$ cat src/rtl/seq_arith_unit.sv
// Handshaked unsigned ADD/SUB (1-cycle) and iterative shift-add MUL (WIDTH steps).
// Optional saturation of ADD carry / SUB borrow is enabled by defining SEQ_ARITH_UNIT_SAT_EN.
module seq_arith_unit #(
    parameter int WIDTH = 32
) (
    input  logic               clk,
    input  logic               rst,
    input  logic               in_valid,
    output logic               in_ready,
    input  logic [1:0]         in_op,
    input  logic [WIDTH-1:0]   in_a,
    input  logic [WIDTH-1:0]   in_b,
    output logic               out_valid,
    input  logic               out_ready,
    output logic [2*WIDTH-1:0] out_result,
    output logic               out_err,
    output logic               out_sat
);
    localparam int CNT_W = $clog2(WIDTH + 1);

    localparam logic [1:0] OP_ADD = 2'b00;
    localparam logic [1:0] OP_SUB = 2'b01;
    localparam logic [1:0] OP_MUL = 2'b10;

    typedef enum logic [1:0] {IDLE, MUL_BUSY, DONE} state_t;

    state_t               state_reg, state_next;
    logic [2*WIDTH:0]     acc_reg, acc_next, acc_step;
    logic [WIDTH-1:0]     mcand_reg, mcand_next;
    logic [CNT_W-1:0]     cnt_reg, cnt_next;
    logic [2*WIDTH-1:0]   result_reg, result_next;
    logic                 err_reg, err_next;
    logic                 sat_reg, sat_next;
    logic [WIDTH:0]       sum_w, diff_w;

    function automatic logic [WIDTH:0] add_f(input logic [WIDTH-1:0] a, input logic [WIDTH-1:0] b);
        return {1'b0, a} + {1'b0, b};
    endfunction

    // Bit WIDTH of the widened difference is the borrow (a < b).
    function automatic logic [WIDTH:0] sub_f(input logic [WIDTH-1:0] a, input logic [WIDTH-1:0] b);
        return {1'b0, a} - {1'b0, b};
    endfunction

    // Accumulator holds {partial product (WIDTH+1 bits), remaining multiplier bits}.
    task automatic shift_add_step(input  logic [2*WIDTH:0] acc,
                                  input  logic [WIDTH-1:0] mcand,
                                  output logic [2*WIDTH:0] acc_out);
        logic [WIDTH:0] upper;
        upper = acc[2*WIDTH:WIDTH];
        if (acc[0])
            upper = upper + {1'b0, mcand};
        acc_out = {upper, acc[WIDTH-1:0]} >> 1;
    endtask

    assign sum_w  = add_f(in_a, in_b);
    assign diff_w = sub_f(in_a, in_b);

    always_ff @(posedge clk) begin
        if (rst) begin
            state_reg  <= IDLE;
            acc_reg    <= '0;
            mcand_reg  <= '0;
            cnt_reg    <= '0;
            result_reg <= '0;
            err_reg    <= 1'b0;
            sat_reg    <= 1'b0;
        end else begin
            state_reg  <= state_next;
            acc_reg    <= acc_next;
            mcand_reg  <= mcand_next;
            cnt_reg    <= cnt_next;
            result_reg <= result_next;
            err_reg    <= err_next;
            sat_reg    <= sat_next;
        end
    end

    always_comb begin
        state_next  = state_reg;
        acc_next    = acc_reg;
        mcand_next  = mcand_reg;
        cnt_next    = cnt_reg;
        result_next = result_reg;
        err_next    = err_reg;
        sat_next    = sat_reg;
        shift_add_step(acc_reg, mcand_reg, acc_step);

        case (state_reg)
            IDLE: begin
                if (in_valid) begin
                    err_next   = 1'b0;
                    sat_next   = 1'b0;
                    state_next = DONE;
                    case (in_op)
                        OP_ADD: begin
                            result_next = {{(WIDTH-1){1'b0}}, sum_w};
`ifdef SEQ_ARITH_UNIT_SAT_EN
                            if (sum_w[WIDTH]) begin
                                result_next = {{WIDTH{1'b0}}, {WIDTH{1'b1}}};
                                sat_next    = 1'b1;
                            end
`endif
                        end
                        OP_SUB: begin
                            result_next = {{(WIDTH-1){1'b0}}, diff_w};
`ifdef SEQ_ARITH_UNIT_SAT_EN
                            if (diff_w[WIDTH]) begin
                                result_next = '0;
                                sat_next    = 1'b1;
                            end
`endif
                        end
                        OP_MUL: begin
                            mcand_next = in_a;
                            acc_next   = {{(WIDTH+1){1'b0}}, in_b};
                            cnt_next   = '0;
                            state_next = MUL_BUSY;
                        end
                        default: begin
                            result_next = '0;
                            err_next    = 1'b1;
                        end
                    endcase
                end
            end
            MUL_BUSY: begin
                // Full WIDTH steps regardless of operand values; one extra cycle publishes the product.
                if (cnt_reg == CNT_W'(WIDTH)) begin
                    result_next = acc_reg[2*WIDTH-1:0];
                    state_next  = DONE;
                end else begin
                    acc_next = acc_step;
                    cnt_next = cnt_reg + 1'b1;
                end
            end
            DONE: begin
                if (out_ready)
                    state_next = IDLE;
            end
            default: state_next = IDLE;
        endcase
    end

    assign in_ready   = (state_reg == IDLE);
    assign out_valid  = (state_reg == DONE);
    assign out_result = result_reg;
    assign out_err    = err_reg;
    assign out_sat    = sat_reg;
endmodule

$ cat config.mk
export PLATFORM = asap7
export DESIGN_NAME = seq_arith_unit
export DESIGN_NICKNAME = d
export VERILOG_FILES = /design/src/rtl/seq_arith_unit.sv
export SDC_FILE = /design/constraint.sdc
export NUM_CORES = 1
export LEC_CHECK = 0
export ABC_AREA = 1
export BUFFER_PORTS_ARGS = -buffer_cell BUFx2_ASAP7_75t_R
export CORE_ASPECT_RATIO = 0.75
export CORE_MARGIN = 1.2
export CORE_UTILIZATION = 35
export CORNER = BC
export CTS_BUF_LIST = BUFx8_ASAP7_75t_R
export CTS_CLUSTER_DIAMETER = 50
export DETAILED_ROUTE_END_ITERATION = 12
export GPL_TIMING_DRIVEN = 0
export SLEW_MARGIN = 20
export SYNTH_ARGS = -nofsm -noshare
export SYNTH_HDL_FRONTEND = slang
export SYNTH_SLANG_ARGS = --single-unit
$ cat constraint.sdc
# times in ps, capacitances in fF
create_clock -name clk -period 300 [get_ports clk]
set_input_delay 30 -clock clk [delete_from_list [all_inputs] [get_ports clk]]
set_output_delay 30 -clock clk [all_outputs]
set_load 0.5 [all_outputs]
$ cat asap7_excerpts/config.mk
# Some lines of asap7/config.mk
# The design's config.mk overrides what is set with ?=.
export DONT_USE_CELLS          = *x1p*_ASAP7* *xp*_ASAP7*
export DONT_USE_CELLS          += SDF* ICG*
export MIN_ROUTING_LAYER       ?= M2
export MIN_CLK_ROUTING_LAYER   ?= M4
export MAX_ROUTING_LAYER       ?= M7
$ cat asap7_excerpts/tech.lef
# Some lines of asap7/lef/asap7_tech_1x_201209.lef
LAYER M1
  TYPE ROUTING ;
  DIRECTION VERTICAL ;
  PITCH 0.036 ;
  WIDTH 0.018 ;
END M1
LAYER M2
  TYPE ROUTING ;
  DIRECTION HORIZONTAL ;
  WIDTH 0.018 ;
  PITCH 0.045 0.036 ;
END M2
LAYER M3
  TYPE ROUTING ;
  DIRECTION VERTICAL ;
  PITCH 0.036 ;
  WIDTH 0.018 ;
END M3
LAYER M4
  TYPE ROUTING ;
  DIRECTION HORIZONTAL ;
  PITCH 0.048 ;
  WIDTH 0.024 ;
END M4
LAYER M5
  TYPE ROUTING ;
  DIRECTION VERTICAL ;
  PITCH 0.048 ;
  WIDTH 0.024 ;
END M5
LAYER M6
  TYPE ROUTING ;
  DIRECTION HORIZONTAL ;
  PITCH 0.064 ;
  WIDTH 0.032 ;
END M6
LAYER M7
  TYPE ROUTING ;
  DIRECTION VERTICAL ;
  PITCH 0.064 ;
  WIDTH 0.032 ;
  TYPE ROUTING ;
  DIRECTION VERTICAL ;
END M7
# Some lines of asap7/lef/asap7sc7p5t_28_R_1x_220121a.lef
SITE asap7sc7p5t
  CLASS CORE ;
  SIZE 0.054 BY 0.270 ;
END asap7sc7p5t
$ cat asap7_excerpts/setRC.tcl
# Some lines of asap7/setRC.tcl
# Resistance in kohm and capacitance in fF, per um of wire. Final timing uses extracted values instead.
set_layer_rc -layer M2 -resistance 4.62311E-02 -capacitance 1.84542E-01
set_layer_rc -layer M3 -resistance 3.63251E-02 -capacitance 1.53955E-01
set_layer_rc -layer M4 -resistance 2.03083E-02 -capacitance 1.89434E-01
set_layer_rc -layer M5 -resistance 1.93005E-02 -capacitance 1.71593E-01
set_layer_rc -layer M6 -resistance 1.18619E-02 -capacitance 1.76146E-01
set_layer_rc -layer M7 -resistance 1.25311E-02 -capacitance 1.47030E-01
set_wire_rc -signal -resistance 3.23151E-02 -capacitance 1.73323E-01
set_wire_rc -clock -resistance 5.13971E-02 -capacitance 1.44549E-01
$ cat asap7_excerpts/cells.lib
/* Excerpt of the cell library that the flow read, with its values unchanged. Cells: for some kinds
   of gate, the type with the most total area after synthesis of run 1. It also covers part of the
   worst setup path after layout of run 1. Some of that path's arcs have their delay table, in full.
   Further tables are examples, with their first few index points only. Units and nominal
   conditions, the same in each file, are given once. Other cells, attributes and tables are
   omitted. */
/* asap7/lib/NLDM/asap7sc7p5t_AO_RVT_FF_nldm_211120.lib.gz */
library (asap7sc7p5t_AO_RVT_FF_nldm_211120) {
  delay_model : table_lookup;
  capacitive_load_unit (1,ff);
  leakage_power_unit : "1pW";
  time_unit : "1ps";
  voltage_unit : "1V";
  nom_temperature : 0;
  nom_voltage : 0.77;
  operating_conditions (PVT_0P77V_0C) {
    process : 1;
    temperature : 0;
    voltage : 0.77;
  }
  lu_table_template (delay_template_7x7_x1) {
    variable_1 : input_net_transition;
    variable_2 : total_output_net_capacitance;
  }
  cell (AO21x1_ASAP7_75t_R) {
    area : 0.08748;
    leakage_power () {
      value : 82.0151;
    }
    pin (Y) {
      direction : output;
      function : "(A1 * A2) + (B)";
      timing () {
        related_pin : "A1";
        timing_sense : positive_unate;
        timing_type : combinational;
        cell_fall (delay_template_7x7_x1) {
          index_1 ("5, 10, 20, 40, 80, 160, 320");
          index_2 ("0.72, 1.44, 2.88, 5.76, 11.52, 23.04, 46.08");
          values ( \
            "14.2571, 16.4411, 20.2241, 27.1479, 40.5492, 67.1766, 120.356", \
            "15.7496, 17.9323, 21.7202, 28.649, 42.0583, 68.6894, 121.87", \
            "18.6259, 20.8265, 24.6215, 31.5558, 44.9752, 71.6158, 124.8", \
            "22.8343, 25.0844, 28.9883, 36.0342, 49.4996, 76.1285, 129.303", \
            "28.8652, 31.261, 35.103, 42.2648, 55.7363, 82.5066, 135.692", \
            "37.7409, 40.306, 44.4185, 51.5643, 65.0574, 91.8543, 145.171", \
            "51.3679, 54.197, 58.655, 65.942, 79.5256, 106.239, 159.547" \
          );
        }
      }
    }
    pin (A1) {
      direction : input;
      capacitance : 0.620008;
    }
    pin (A2) {
      direction : input;
      capacitance : 0.634173;
    }
    pin (B) {
      direction : input;
      capacitance : 0.634463;
    }
  }
}
/* asap7/lib/NLDM/asap7sc7p5t_OA_RVT_FF_nldm_211120.lib.gz */
library (asap7sc7p5t_OA_RVT_FF_nldm_211120) {
  lu_table_template (delay_template_7x7_x1) {
    variable_1 : input_net_transition;
    variable_2 : total_output_net_capacitance;
  }
  cell (OAI21x1_ASAP7_75t_R) {
    area : 0.11664;
    leakage_power () {
      value : 91.5746;
    }
    pin (Y) {
      direction : output;
      function : "(!A1 * !A2) + (!B)";
      timing () {
        related_pin : "A1";
        timing_sense : negative_unate;
        timing_type : combinational;
        cell_fall (delay_template_7x7_x1) {
          index_1 ("5, 10, 20, 40, 80, 160, 320");
          index_2 ("0.72, 1.44, 2.88, 5.76, 11.52, 23.04, 46.08");
          values ( \
            "5.76011, 7.29546, 10.2493, 16.0363, 27.5401, 50.4655, 96.3125", \
            "6.50992, 8.20331, 11.2231, 17.0461, 28.5725, 51.5101, 97.3531", \
            "7.56468, 9.48916, 12.9308, 18.9553, 30.5535, 53.5439, 99.3023", \
            "8.97011, 11.4134, 15.4485, 22.4005, 34.5899, 57.5673, 103.347", \
            "10.5055, 13.7112, 18.9404, 27.3377, 41.3182, 65.6091, 111.536", \
            "11.6569, 15.9235, 22.8045, 33.9155, 51.1717, 79.2584, 127.177", \
            "11.543, 17.2271, 26.591, 41.3114, 63.7565, 98.2684, 155.139" \
          );
        }
      }
    }
    pin (A1) {
      direction : input;
      capacitance : 1.23921;
    }
    pin (A2) {
      direction : input;
      capacitance : 1.07892;
    }
    pin (B) {
      direction : input;
      capacitance : 1.37889;
    }
  }
}
/* asap7/lib/NLDM/asap7sc7p5t_SIMPLE_RVT_FF_nldm_211120.lib.gz */
library (asap7sc7p5t_SIMPLE_RVT_FF_nldm_250407) {
  cell (NAND2x1_ASAP7_75t_R) {
    area : 0.08748;
    cell_leakage_power : 73.0228;
    leakage_power () {
      value : 73.0228;
    }
    pin (Y) {
      direction : output;
      function : "(!A) + (!B)";
    }
    pin (A) {
      direction : input;
      capacitance : 1.07898;
    }
    pin (B) {
      direction : input;
      capacitance : 1.08055;
    }
  }
  cell (NOR2x1_ASAP7_75t_R) {
    area : 0.08748;
    cell_leakage_power : 45.8729;
    leakage_power () {
      value : 45.8729;
    }
    pin (Y) {
      direction : output;
      function : "(!A * !B)";
    }
    pin (A) {
      direction : input;
      capacitance : 1.08944;
    }
    pin (B) {
      direction : input;
      capacitance : 1.10419;
    }
  }
}
/* asap7/lib/NLDM/asap7sc7p5t_SEQ_RVT_FF_nldm_220123.lib */
library (asap7sc7p5t_SEQ_RVT_FF_nldm_220123) {
  power_lut_template (passive_power_template_7x1) {
    variable_1 : input_transition_time;
  }
  cell (DFFHQNx1_ASAP7_75t_R) {
    area : 0.2916;
    leakage_power () {
      value : 150.698;
    }
    pin (QN) {
      direction : output;
      function : "IQN";
    }
    pin (CLK) {
      direction : input;
      capacitance : 0.52201;
      internal_power () {
        when : "(!D * !QN)";
        fall_power (passive_power_template_7x1) {
          index_1 ("5, 10, 20");
          values ( \
            "0.729938, 0.724046, 0.718802" \
          );
        }
      }
    }
    pin (D) {
      direction : input;
      capacitance : 0.62135;
    }
    ff (IQN,IQNN) {
      clocked_on : "CLK";
      next_state : "!D";
    }
  }
}
The excerpt's cells in the synthesized netlist of run 1
{ "synth_cell_usage": {"columns": ["cell_type", "count", "area_um2"], "rows": [
  ["DFFHQNx1", 169, 49.280],
  ["NOR2x1", 236, 20.645],
  ["AO21x1", 212, 18.546],
  ["NAND2x1", 185, 16.184],
  ["OAI21x1", 125, 14.580],
  ["types not in the excerpt (30)", 995, 93.327],
  ["all cells", 1922, 212.562]
]} }

Worst setup path after layout of run 1, arc by arc
Loads are pin plus wire capacitance. Wire resistance can move a delay away from a plain table lookup.
{ "layout_launch": {"path_type": "input -> register", "port_arrival_ps": 30.0} }
{ "layout_path_arcs": {"columns": ["cell_type", "pins", "edges", "input_wire_delay_ps", "input_transition_ps", "fanout", "load_fF", "arc_delay_ps", "out_arrival_ps"], "rows": [
  ["BUFx2", "A->Y", "rise->rise", 0.1, 0.2, 5, 6.50, 17.9, 48.0],
  ["INVx1", "A->Y", "rise->fall", 1.6, 24.1, 3, 4.14, 18.3, 67.8],
  ["NAND2x2", "B->Y", "fall->rise", 0.3, 25.9, 2, 2.83, 14.0, 82.1],
  ["OAI21x1", "A1->Y", "rise->fall", 0.5, 16.5, 2, 3.50, 13.3, 95.8],
  ["NAND2x2", "B->Y", "fall->rise", 0.8, 25.3, 5, 7.85, 21.3, 117.9],
  ["NOR2x2", "A->Y", "rise->fall", 1.1, 32.2, 6, 6.66, 20.3, 139.3],
  ["XOR2x2", "A->Y", "fall->rise", 1.7, 27.4, 2, 2.37, 30.6, 171.6],
  ["XOR2x2", "A->Y", "rise->rise", 0.2, 11.9, 4, 4.70, 30.6, 202.4],
  ["NOR2x1", "A->Y", "rise->fall", 0.7, 19.6, 3, 4.44, 20.3, 223.4],
  ["NAND2x2", "A->Y", "fall->rise", 0.4, 31.8, 2, 2.77, 17.2, 241.0],
  ["INVx2", "A->Y", "rise->fall", 0.3, 18.7, 2, 2.30, 8.4, 249.7],
  ["NAND2x1", "B->Y", "fall->rise", 0.1, 10.4, 1, 0.72, 7.9, 257.7],
  ["INVx1", "A->Y", "rise->fall", 0.1, 10.2, 2, 1.76, 8.7, 266.5],
  ["AOI21x1", "A2->Y", "fall->rise", 0.1, 11.3, 2, 2.69, 14.1, 280.7],
  ["INVx2", "A->Y", "rise->fall", 0.1, 23.2, 2, 1.79, 8.0, 288.8],
  ["AO21x1", "A1->Y", "fall->fall", 0.1, 9.8, 1, 1.15, 17.0, 305.8],
  ["NOR2x1", "B->Y", "fall->rise", 0.1, 10.6, 1, 3.26, 13.9, 319.8],
  ["OA21x2", "A1->Y", "rise->rise", 1.5, 23.8, 1, 0.72, 19.6, 340.9]
]} }
{ "layout_path_end": {"t_arrival_ps": 340.9, "required_ps": 342.8, "setup_slack_ps": 1.9} }

==> impl_metrics.py, run 1 <==
metrics = {
    "synth": {
        "synthDominantCellAreaShare": 0.232,
        "avgSynthCellArea_um2": 0.111,
        "ys_ff_latch": 169,
        "ys_top_cells_by_area": "DFFHQNx1 23%, NOR2x1 9.7%, AO21x1 8.7%",
        "yosysWarnings": 1,
        "synth_area_leader_cell": "DFFHQNx1",
        "seq_area_frac_synth": 0.232,
        "ys_types": 35,
        "syn_inst": 1922,
        "synth_fp_nets": 1994,
        "syn-cell-area_um2": 213,
    },
    "pwr": {
        "p_leak_nw": 151,
        "finalPower_mw": 2.68,
        "power_density_nw_per_um2": 11100,
        "ir_worst_vdd_v": 0.00330,
    },
    "placed_design": {
        "dpl_cell_area_um2": 229,
        "gp_congestion": 0.607,
        "dp_hpwl_mm": 5.22,
        "io_buffers": 129,
        "place_worst_setup_slack_ps": -98.5,
    },
    "die": {
        "start_util": 0.355,
        "ioPinCount": 138,
        "die_w_um": 30.9,
        "die_area_um2": 733,
        "row_count": 78,
        "core_um2": 598,
        "dieHeight_um": 23.7,
    },
    "worst_setup_path": {
        "crit_fanout": 6,
        "crit_top_cell": "NAND2x2",
        "reg2reg_from": "acc_reg[34]",
        "cp-end-kind": "flop",
        "crit_slowest_cell": "XOR2x2",
        "critPathArrivalTime_ps": 341,
        "cp-start-kind": "primary input",
        "r2r-end": "acc_reg[58]",
        "ff2ff_path_depth": 15,
        "critPathKind": "in -> reg",
        "crit_chain": "BUFx2, INVx1, NAND2x2, OAI21x1, NAND2x2, NOR2x2, XOR2x2, XOR2x2, NOR2x1, NAND2x2, INVx2, NAND2x1, INVx1, AOI21x1, INVx2, AO21x1, NOR2x1, OA21x2",
        "ff2ff_setup_slack_ps": 11,
        "cp.required_ps": 343,
        "critical_path.max_stage_delay_ps": 31,
    },
    "timing": {
        "hold_viol": 0,
        "slew_headroom": 0.715,
        "final-setup-viol-count": 0,
        "post-route-period-util": 0.994,
        "tightest_slew_ps": 91.3,
        "clock-skew-final_ps": 3.62,
        "worst_slack_ps": 1.86,
        "fin_hold_ws_ps": 8.64,
        "slew_violations": 0,
        "period_needed_ps": 298,
        "fmax_mhz": 3350,
    },
    "global_routing": {
        "grtUsageTotal": 0.103,
        "use_m3": 0.176,
        "overflow": 0,
        "grt_busiest_layer": "M2",
        "grt_pass1_wl_mm": 9.12,
        "grtUsagem2": 0.264,
        "grt_pass1_vias": 15114,
        "grt_max_degree": 17,
        "m4_usage": 0.0430,
    },
    "min_path": {
        "whs_endpoint": "mcand_reg[10]",
        "hold_class": "in -> reg",
        "hold_depth": 3,
        "min_from": "in_a[10]",
    },
    "detailed_routing": {
        "drtPass1Iterations": 4,
        "ant_nets": 0,
        "drt-vias-per-instance": 7.58,
        "finalWirelength_mm": 6.40,
        "routedWlPerCell_um": 2.74,
        "routed-via-count": 17716,
        "drc": 0,
        "first_iter_violations": 302,
    },
    "clock_tree": {
        "cts_tree": "done",
        "cts_made_buffers": 17,
        "clk_pin_slew_ps": 16,
        "clock_sinks": 169,
        "cts_buffer_depth": 2,
        "htreeDepth": 4,
        "cts-root-buf": "BUFx8",
        "clock_latency_ps": 52,
    },
    "cells_and_area": {
        "final_layout_size_suffix_gt1_frac": 0.320,
        "nets": 2199,
        "diodes": 0,
        "finish.instance_area_um2": 241,
        "fillerInstances": 3114,
        "area_growth_pct": 13.3,
    },
    "run": {
        "cap_viol_max_count": 0,
    },
    "status": {
        "outcome": "finished, final reports clean",
    },
}
-- cell families after synthesis --
family	count (synthesis)	synth area share
buf+inv	397	0.0940
simple gates	620	0.275
fa+ha+maj	7	0.00501
flops	169	0.232
other cells	1	0.000206
compound gates	641	0.328
xor+xnor	87	0.0656
-- worst max-delay path, delay by kind of cell --
kind / cells / cell delay [ps]
AND/OR/NAND/NOR: 7 / 115
AO/OA/AOI/OAI: 4 / 64
buffers and inverters: 5 / 61
XOR/XNOR: 2 / 61
-- worst max-delay path by stage --
stage | endpoint | depth (start not counted) | startpoint
2_1_floorplan | out_result[21] | 19 | in_b[4]
6_report | out_result[21] | 18 | in_b[2]
3_3_place_gp | out_result[21] | 19 | in_op[1]
4_1_cts | out_result[11] | 11 | state_reg[1]
5_1_grt | acc_reg[59] | 15 | acc_reg[32]
3_5_place_dp | out_result[23] | 17 | in_op[1]
-- cells in the mapped netlist, drive strengths merged --
library cell  count
OAI21           125
AO221            18
AOI221           14
AOI21           156
OR3               1
BUF              82
NOR2            244
MAJ               5
XOR2             72
AND2            105
NAND2           196
FA                2
DFFHQN          169
AO32              2
OR5               1
OR2               2
OA21             39
XNOR2            15
NAND3            21
AND4              1
NOR3             17
OA211            75
TIELO             1
AND3             32
INV             315
AO21            212
-- layout make-up --
type	instances	area, µm²	share of cell area
Clock inverter	13	1.78	0.00739
Tie cell	1	0.0437	0.000182
Sequential cell	169	49.3	0.205
Buffer	82	6.56	0.0272
Multi-Input combinational cell	1355	145	0.604
Timing Repair Buffer	186	14.7	0.0609
Tap cell	196	5.72	0.0237
Inverter	315	14.1	0.0584
Clock buffer	19	3.32	0.0138
-- per-stage QoR --
stage	instances	setup TNS, ps	util
after floorplan	1922	-373	-
after global placement	2247	-2032	0.383
after detailed placement	2247	-2019	0.383
after CTS	2300	-22.1	0.395
after global routing	2336	-0.486	0.403
final	2336	0	0.403
-- metal layers --
layer	wire, µm	vias up
M1	-	6647
M2	2760	9730
M3	2620	1178
M4	835	159
M5	182	2
M6	2	0
M7	0	-
-- timing repair --
item / in CTS / in global routing
hold buffers: 9 / 0
endpoints found under the setup margin: 64 / 41
resized for setup: 11 / 26
setup buffers: 12 / 36
endpoints found under the hold margin: 9 / 0
pin swaps: 7 / 37
gates cloned: 0 / 0
-- power breakdown --
part / leakage (nW) / internal (mW) / total [mW] / switching, mW
combinational: 120 / 0.405 / 0.992 / 0.587
clock: 3.75 / 0.314 / 0.675 / 0.361
sequential: 27.6 / 0.964 / 1.02 / 0.0509
-- layout by cell type, fill, tap and decap left out, types with 31 or more instances in the layout --
cell / instances
OAI21x1: 125
BUFx2: 209
AO21x1: 211
BUFx3: 48
NOR2x1: 224
OA211x2: 75
OA21x2: 39
AND2x2: 99
AND3x1: 31
DFFHQNx1: 167
AOI21x1: 156
XOR2x2: 72
INVx1: 299
NAND2x1: 167
Power figures use the tool's default switching activity.
==> inputs of run 2 (changes only) <==
--- a/config.mk
+++ b/config.mk
@@ -17,2 +17,4 @@
 export GPL_TIMING_DRIVEN = 0
+export RECOVER_POWER = 50
+export REMOVE_ABC_BUFFERS = 1
 export SLEW_MARGIN = 20
--- a/constraint.sdc
+++ b/constraint.sdc
@@ -4,2 +4,2 @@
 set_output_delay 30 -clock clk [all_outputs]
-set_load 0.5 [all_outputs]
+set_load 5 [all_outputs]
==> impl_metrics.py, run 2 (synthesized netlist as in run 1, its figures left out) <==
metrics = {
    "status": {
        "outcome": "complete, but fails checks",
        "violations": "setup timing",
    },
    "worst_setup_path": {
        "path_buf_inv": 7,
        "cp.required_ps": 350,
        "cp-start-kind": "flop",
        "crit_chain": "BUFx3, INVx2, NOR2x2, BUFx12f, AND2x6, INVx8, OA21x2, INVx1, NOR2x2, INVx3, BUFx16f, AO21x1, OA211x2",
        "critPathKind": "reg -> reg",
        "critPathTopFamily": "buffers and inverters",
        "critPathArrivalTime_ps": 353,
        "crit_top_cell": "NOR2x2",
        "crit_fanout": 45,
        "critical_path.max_stage_delay_ps": 44,
        "crit_slowest_cell": "DFFHQNx2",
        "cp-end-kind": "flop",
    },
    "placed_design": {
        "io_buffers": 136,
        "gp_congestion": 0.598,
        "dp.cells": 2189,
        "dp_hpwl_mm": 4.34,
    },
    "global_routing": {
        "grtUsageTotal": 0.0917,
        "grt_pass1_vias": 14886,
        "overflow": 0,
        "grt_pass1_wl_mm": 8.39,
        "grt_max_degree": 46,
    },
    "timing": {
        "fmax_mhz": 3300,
        "hold_viol": 0,
        "rsz0062_at_grt": "yes",
        "clock-skew-final_ps": 4.78,
        "tightest_slew_ps": 134,
        "final-setup-viol-count": 9,
        "post-route-period-util": 1.01,
        "worst_slack_ps": -2.77,
        "period_needed_ps": 303,
        "slew_violations": 0,
        "slew_headroom": 0.582,
        "setup_tns_ps": -17.8,
    },
    "cells_and_area": {
        "multi_input_area_um2": 146,
        "seq_area_um2": 49.4,
        "final_layout_size_suffix_gt1_frac": 0.311,
        "nets": 2166,
        "fillerInstances": 3014,
        "post-route-util": 0.406,
        "instances_no_fill": 2303,
        "diodes": 0,
        "layout_common_cells": "295 x INVx1, 225 x NOR2x1, 212 x AO21x1, 169 x NAND2x1, 164 x DFFHQNx1",
        "area_growth_pct": 14.2,
        "layout_commonest_cell": "INVx1",
    },
    "clock_tree": {
        "clock_latency_ps": 56,
        "cts_made_buffers": 17,
        "cts-root-buf": "BUFx8",
        "cts_buffer_depth": 2,
        "clk_pin_slew_ps": 16,
        "clock_sinks": 169,
        "htreeDepth": 4,
        "cts_tree": "done",
    },
    "pwr": {
        "finalPower_mw": 2.78,
        "ir_worst_vdd_v": 0.00422,
        "power_density_nw_per_um2": 11500,
        "p_leak_nw": 157,
    },
    "min_path": {
        "hold_class": "in -> reg",
    },
    "detailed_routing": {
        "finalWirelength_mm": 5.64,
        "routed-via-count": 16942,
        "routedWlPerCell_um": 2.45,
        "first_iter_violations": 258,
        "drc": 0,
        "drtPass1Iterations": 4,
        "drt-vias-per-instance": 7.36,
        "ant_nets": 0,
    },
    "die": {
        "dieHeight_um": 23.7,
        "die_area_um2": 733,
        "die_w_um": 30.9,
        "ioPinCount": 138,
        "row_count": 78,
        "start_util": 0.355,
        "core_um2": 598,
    },
    "run": {
        "cap_viol_max_count": 0,
    },
}
-- run 2: what timing repair did --
item	4_1_cts	5_1_grt
hold endpoints to repair	9	0
pin swaps	15	41
gates cloned	2	2
setup buffers	31	39
resized for setup	25	45
hold buffers	9	0
endpoints found under the setup margin	136	88
-- run 2: cell type report --
type | instances | share of cell area
inverters | 315 | 0.0596
tie cells | 1 | 0.000180
clock inverters | 12 | 0.00625
clock buffers | 20 | 0.0144
multi-input cells | 1358 | 0.600
well taps | 196 | 0.0235
flip-flops and latches | 169 | 0.203
repair buffers | 232 | 0.0923
-- run 2: path summary, 6_finish.rpt --
| path | depth (start not counted) | start | slack, ps | end |
|---|---|---|---|---|
| worst max-delay path | 13 | state_reg[1] | -3 | out_result[38] |
| worst min-delay path | 4 | in_a[29] | 6 | mcand_reg[29] |
| worst max register to register | 13 | state_reg[1] | -3 | out_result[38] |
| worst min register to register | 1 | mcand_reg[22] | 41 | mcand_reg[22] |
-- run 2: power breakdown --
part | switching, mW | internal (mW) | total, mW
combinational | 0.637 | 0.432 | 1.07
clock | 0.370 | 0.328 | 0.698
sequential | 0.0510 | 0.963 | 1.01
-- run 2: per-layer routing --
layer	vias up	wire length [µm]	GRT usage
M1	6582	-	-
M2	9301	2490	0.239
M3	957	2390	0.163
M4	102	603	0.0276
M5	0	151	0.0191
M6	0	0	0
M7	-	0	0
-- run 2: tightest hold or removal path, cell delays in order --
cell     delay, ps
BUFx2           13
INVx1            8
AO21x1          14
AOI21x1          6
-- run 2: per-stage QoR --
step / area [µm²] / setup WS (ps) / hold WS [ps]
global route: 243 / -1.91 / 4.50
finish: 243 / -2.77 / 6.04
CTS: 237 / 0.0811 / 2.86
detailed placement: 227 / -230 / 41.2
floorplan: 206 / -381 / 24.7
global placement: 222 / -639 / 40.7
==> inputs of run 3 (changes only) <==
Settings changed: ABC_AREA 1 to not set.
==> impl_metrics.py, run 3 <==
metrics = {
    "synth": {
        "syn_inst": 1616,
        "synth_most_common_cell": "DFFHQNx1",
        "yosysWarnings": 1,
        "synth_common_cells": "169 x DFFHQNx1, 154 x INVx1, 122 x BUFx2",
        "avgSynthCellArea_um2": 0.123,
        "synth_area_leader_cell": "DFFHQNx1",
        "syn-cell-area_um2": 198,
        "ys_async_sr_fraction": 0,
        "seq_area_frac_synth": 0.249,
        "ys.flop_type": "DFFHQNx1",
        "ys_ff_latch": 169,
        "synthDominantCellAreaShare": 0.249,
        "ys_top_cells_by_area": "DFFHQNx1 25%, XNOR2x2 8.3%, OA211x2 6.3%",
        "ys_types": 48,
    },
    "die": {
        "start_util": 0.357,
        "die_w_um": 29.9,
        "ioPinCount": 138,
        "dieHeight_um": 23.0,
        "row_count": 75,
        "core_um2": 554,
        "die_area_um2": 687,
    },
    "cells_and_area": {
        "layout_commonest_cell": "INVx1",
        "diodes": 0,
        "finish.instance_area_um2": 227,
        "nets": 1851,
        "layout_common_cells": "149 x INVx1, 144 x DFFHQNx1, 134 x BUFx2, 107 x OA211x2, 105 x BUFx3",
        "area_growth_pct": 14.7,
        "instances_no_fill": 1980,
        "fillerInstances": 2797,
        "final_layout_size_suffix_gt1_frac": 0.509,
    },
    "detailed_routing": {
        "ant_nets": 0,
        "drtPass1Iterations": 4,
        "routed-via-count": 15899,
        "drt-vias-per-instance": 8.03,
        "first_iter_violations": 391,
        "drc": 0,
        "finalWirelength_mm": 5.38,
        "routedWlPerCell_um": 2.72,
    },
    "worst_setup_path": {
        "critPathArrivalTime_ps": 367,
        "cp-start-kind": "flop",
        "crit_fanout": 3,
        "cp.required_ps": 343,
        "cp-end-kind": "flop",
        "critPathKind": "reg -> reg",
    },
    "clock_tree": {
        "clk_pin_slew_ps": 18,
        "htreeDepth": 4,
        "cts_made_buffers": 17,
        "cts-root-buf": "BUFx8",
        "cts_tree": "done",
        "cts_buffer_depth": 2,
        "clock_sinks": 169,
        "clock_latency_ps": 52,
    },
    "timing": {
        "period_needed_ps": 324,
        "hold_viol": 0,
        "fin_hold_ws_ps": 3.85,
        "tightest_slew_ps": 138,
        "slew_headroom": 0.568,
        "fmax_mhz": 3080,
        "worst_slack_ps": -24.3,
        "slew_violations": 0,
        "final-setup-viol-count": 28,
        "clock-skew-final_ps": 4.41,
        "rsz0062_at_grt": "yes",
        "post-route-period-util": 1.08,
    },
    "placed_design": {
        "io_buffers": 136,
        "dp_hpwl_mm": 3.81,
        "dpl_cell_area_um2": 208,
        "dp.cells": 1823,
        "gp_congestion": 0.559,
    },
    "min_path": {
        "hold_class": "in -> reg",
    },
    "global_routing": {
        "grtUsageTotal": 0.0918,
        "grt_max_degree": 46,
        "grt_pass1_vias": 13849,
        "overflow": 0,
        "grt_pass1_wl_mm": 7.93,
    },
    "run": {
        "cap_viol_max_count": 0,
    },
    "status": {
        "violations": "setup timing",
        "outcome": "complete, but fails checks",
    },
    "pwr": {
        "finalPower_mw": 2.53,
        "ir_worst_vdd_v": 0.00359,
        "power_density_nw_per_um2": 11200,
        "p_leak_nw": 161,
    },
}
run 3: cell types whose count changed after synthesis, sizes merged, moves of 48 or more:
cell	change
NOR2	-179
AO21	-146
OA21	+48
AOI21	-139
XNOR2	+91
NAND2	-104
INV	-161
OR2	+54
OAI21	-85
OR3	+100
run 3: cell type report:
| type | count | area, µm² | share of cell area |
|---|---|---|---|
| timing repair buffer | 266 | 24.9 | 0.110 |
| clock buffer | 17 | 2.97 | 0.0131 |
| timing repair inverter | 1 | 0.0583 | 0.000257 |
| sequential | 169 | 49.6 | 0.219 |
| tie | 1 | 0.0437 | 0.000193 |
| inverter | 154 | 6.94 | 0.0306 |
| tap | 188 | 5.48 | 0.0241 |
| multi-input combinational | 1169 | 134 | 0.590 |
| clock inverter | 15 | 3.13 | 0.0138 |
run 3: cells by family after synthesis:
logic type | Yosys count | share of synthesized area
simple gates | 504 | 0.232
other cells | 1 | 0.000221
xor+xnor | 158 | 0.128
compound gates | 448 | 0.272
flops | 169 | 0.249
fa+ha+maj | 53 | 0.0358
buf+inv | 283 | 0.0830
run 3: what timing repair did:
item	4_1_cts	5_1_grt
pin swaps	94	66
hold buffers	4	5
endpoints found under the hold margin	11	5
setup buffers	76	34
cloned	7	0
gates resized for setup	87	12
endpoints found under the setup margin	135	28
run 3: stage by stage:
| step | worst slack (ps) | util | TNS, ps |
|---|---|---|---|
| finish | -24.3 | 0.410 | -311 |
| floorplan | -180 | - | -15014 |
| global route | -30.8 | 0.410 | -398 |
| CTS | -30.3 | 0.404 | -303 |
| global placement | -323 | 0.368 | -39315 |
| detailed placement | -162 | 0.374 | -13455 |
run 3: path summary, 6_finish.rpt:
path / cells past startpoint / end / slack, ps / start
setup / recovery: 13 / acc_reg[60] / -24 / acc_reg[32]
hold / removal: 2 / mcand_reg[10] / 4 / in_a[10]
setup reg to reg: 13 / acc_reg[60] / -24 / acc_reg[32]
hold reg to reg: 1 / acc_reg[31] / 38 / acc_reg[31]
run 3: power by group:
| group | switching [mW] | leakage (nW) | internal (mW) |
|---|---|---|---|
| Clock | 0.409 | 4.13 | 0.306 |
| Combinational | 0.430 | 128 | 0.430 |
| Sequential | 0.0432 | 28.8 | 0.915 |
run 3: metal layers:
| layer | track usage | up-vias | wire length [µm] |
|---|---|---|---|
| M7 | 0 | - | 0 |
| M6 | 0 | 0 | 0 |
| M5 | 0.0240 | 0 | 195 |
| M4 | 0.0303 | 125 | 659 |
| M1 | - | 5984 | - |
| M2 | 0.238 | 8753 | 2240 |
| M3 | 0.159 | 1037 | 2280 |
run 3: worst max-delay path: stages (launching register included):
cell,delay [ps]
DFFHQNx2,46
BUFx3,17
OA22x2,17
OA22x2,21
OA21x2,19
OA21x2,19
OA211x2,25
OA31x2,20
OA211x2,27
OA221x2,26
XNOR2x2,20
OR5x1,32
OA21x2,15
NAND2x1,9
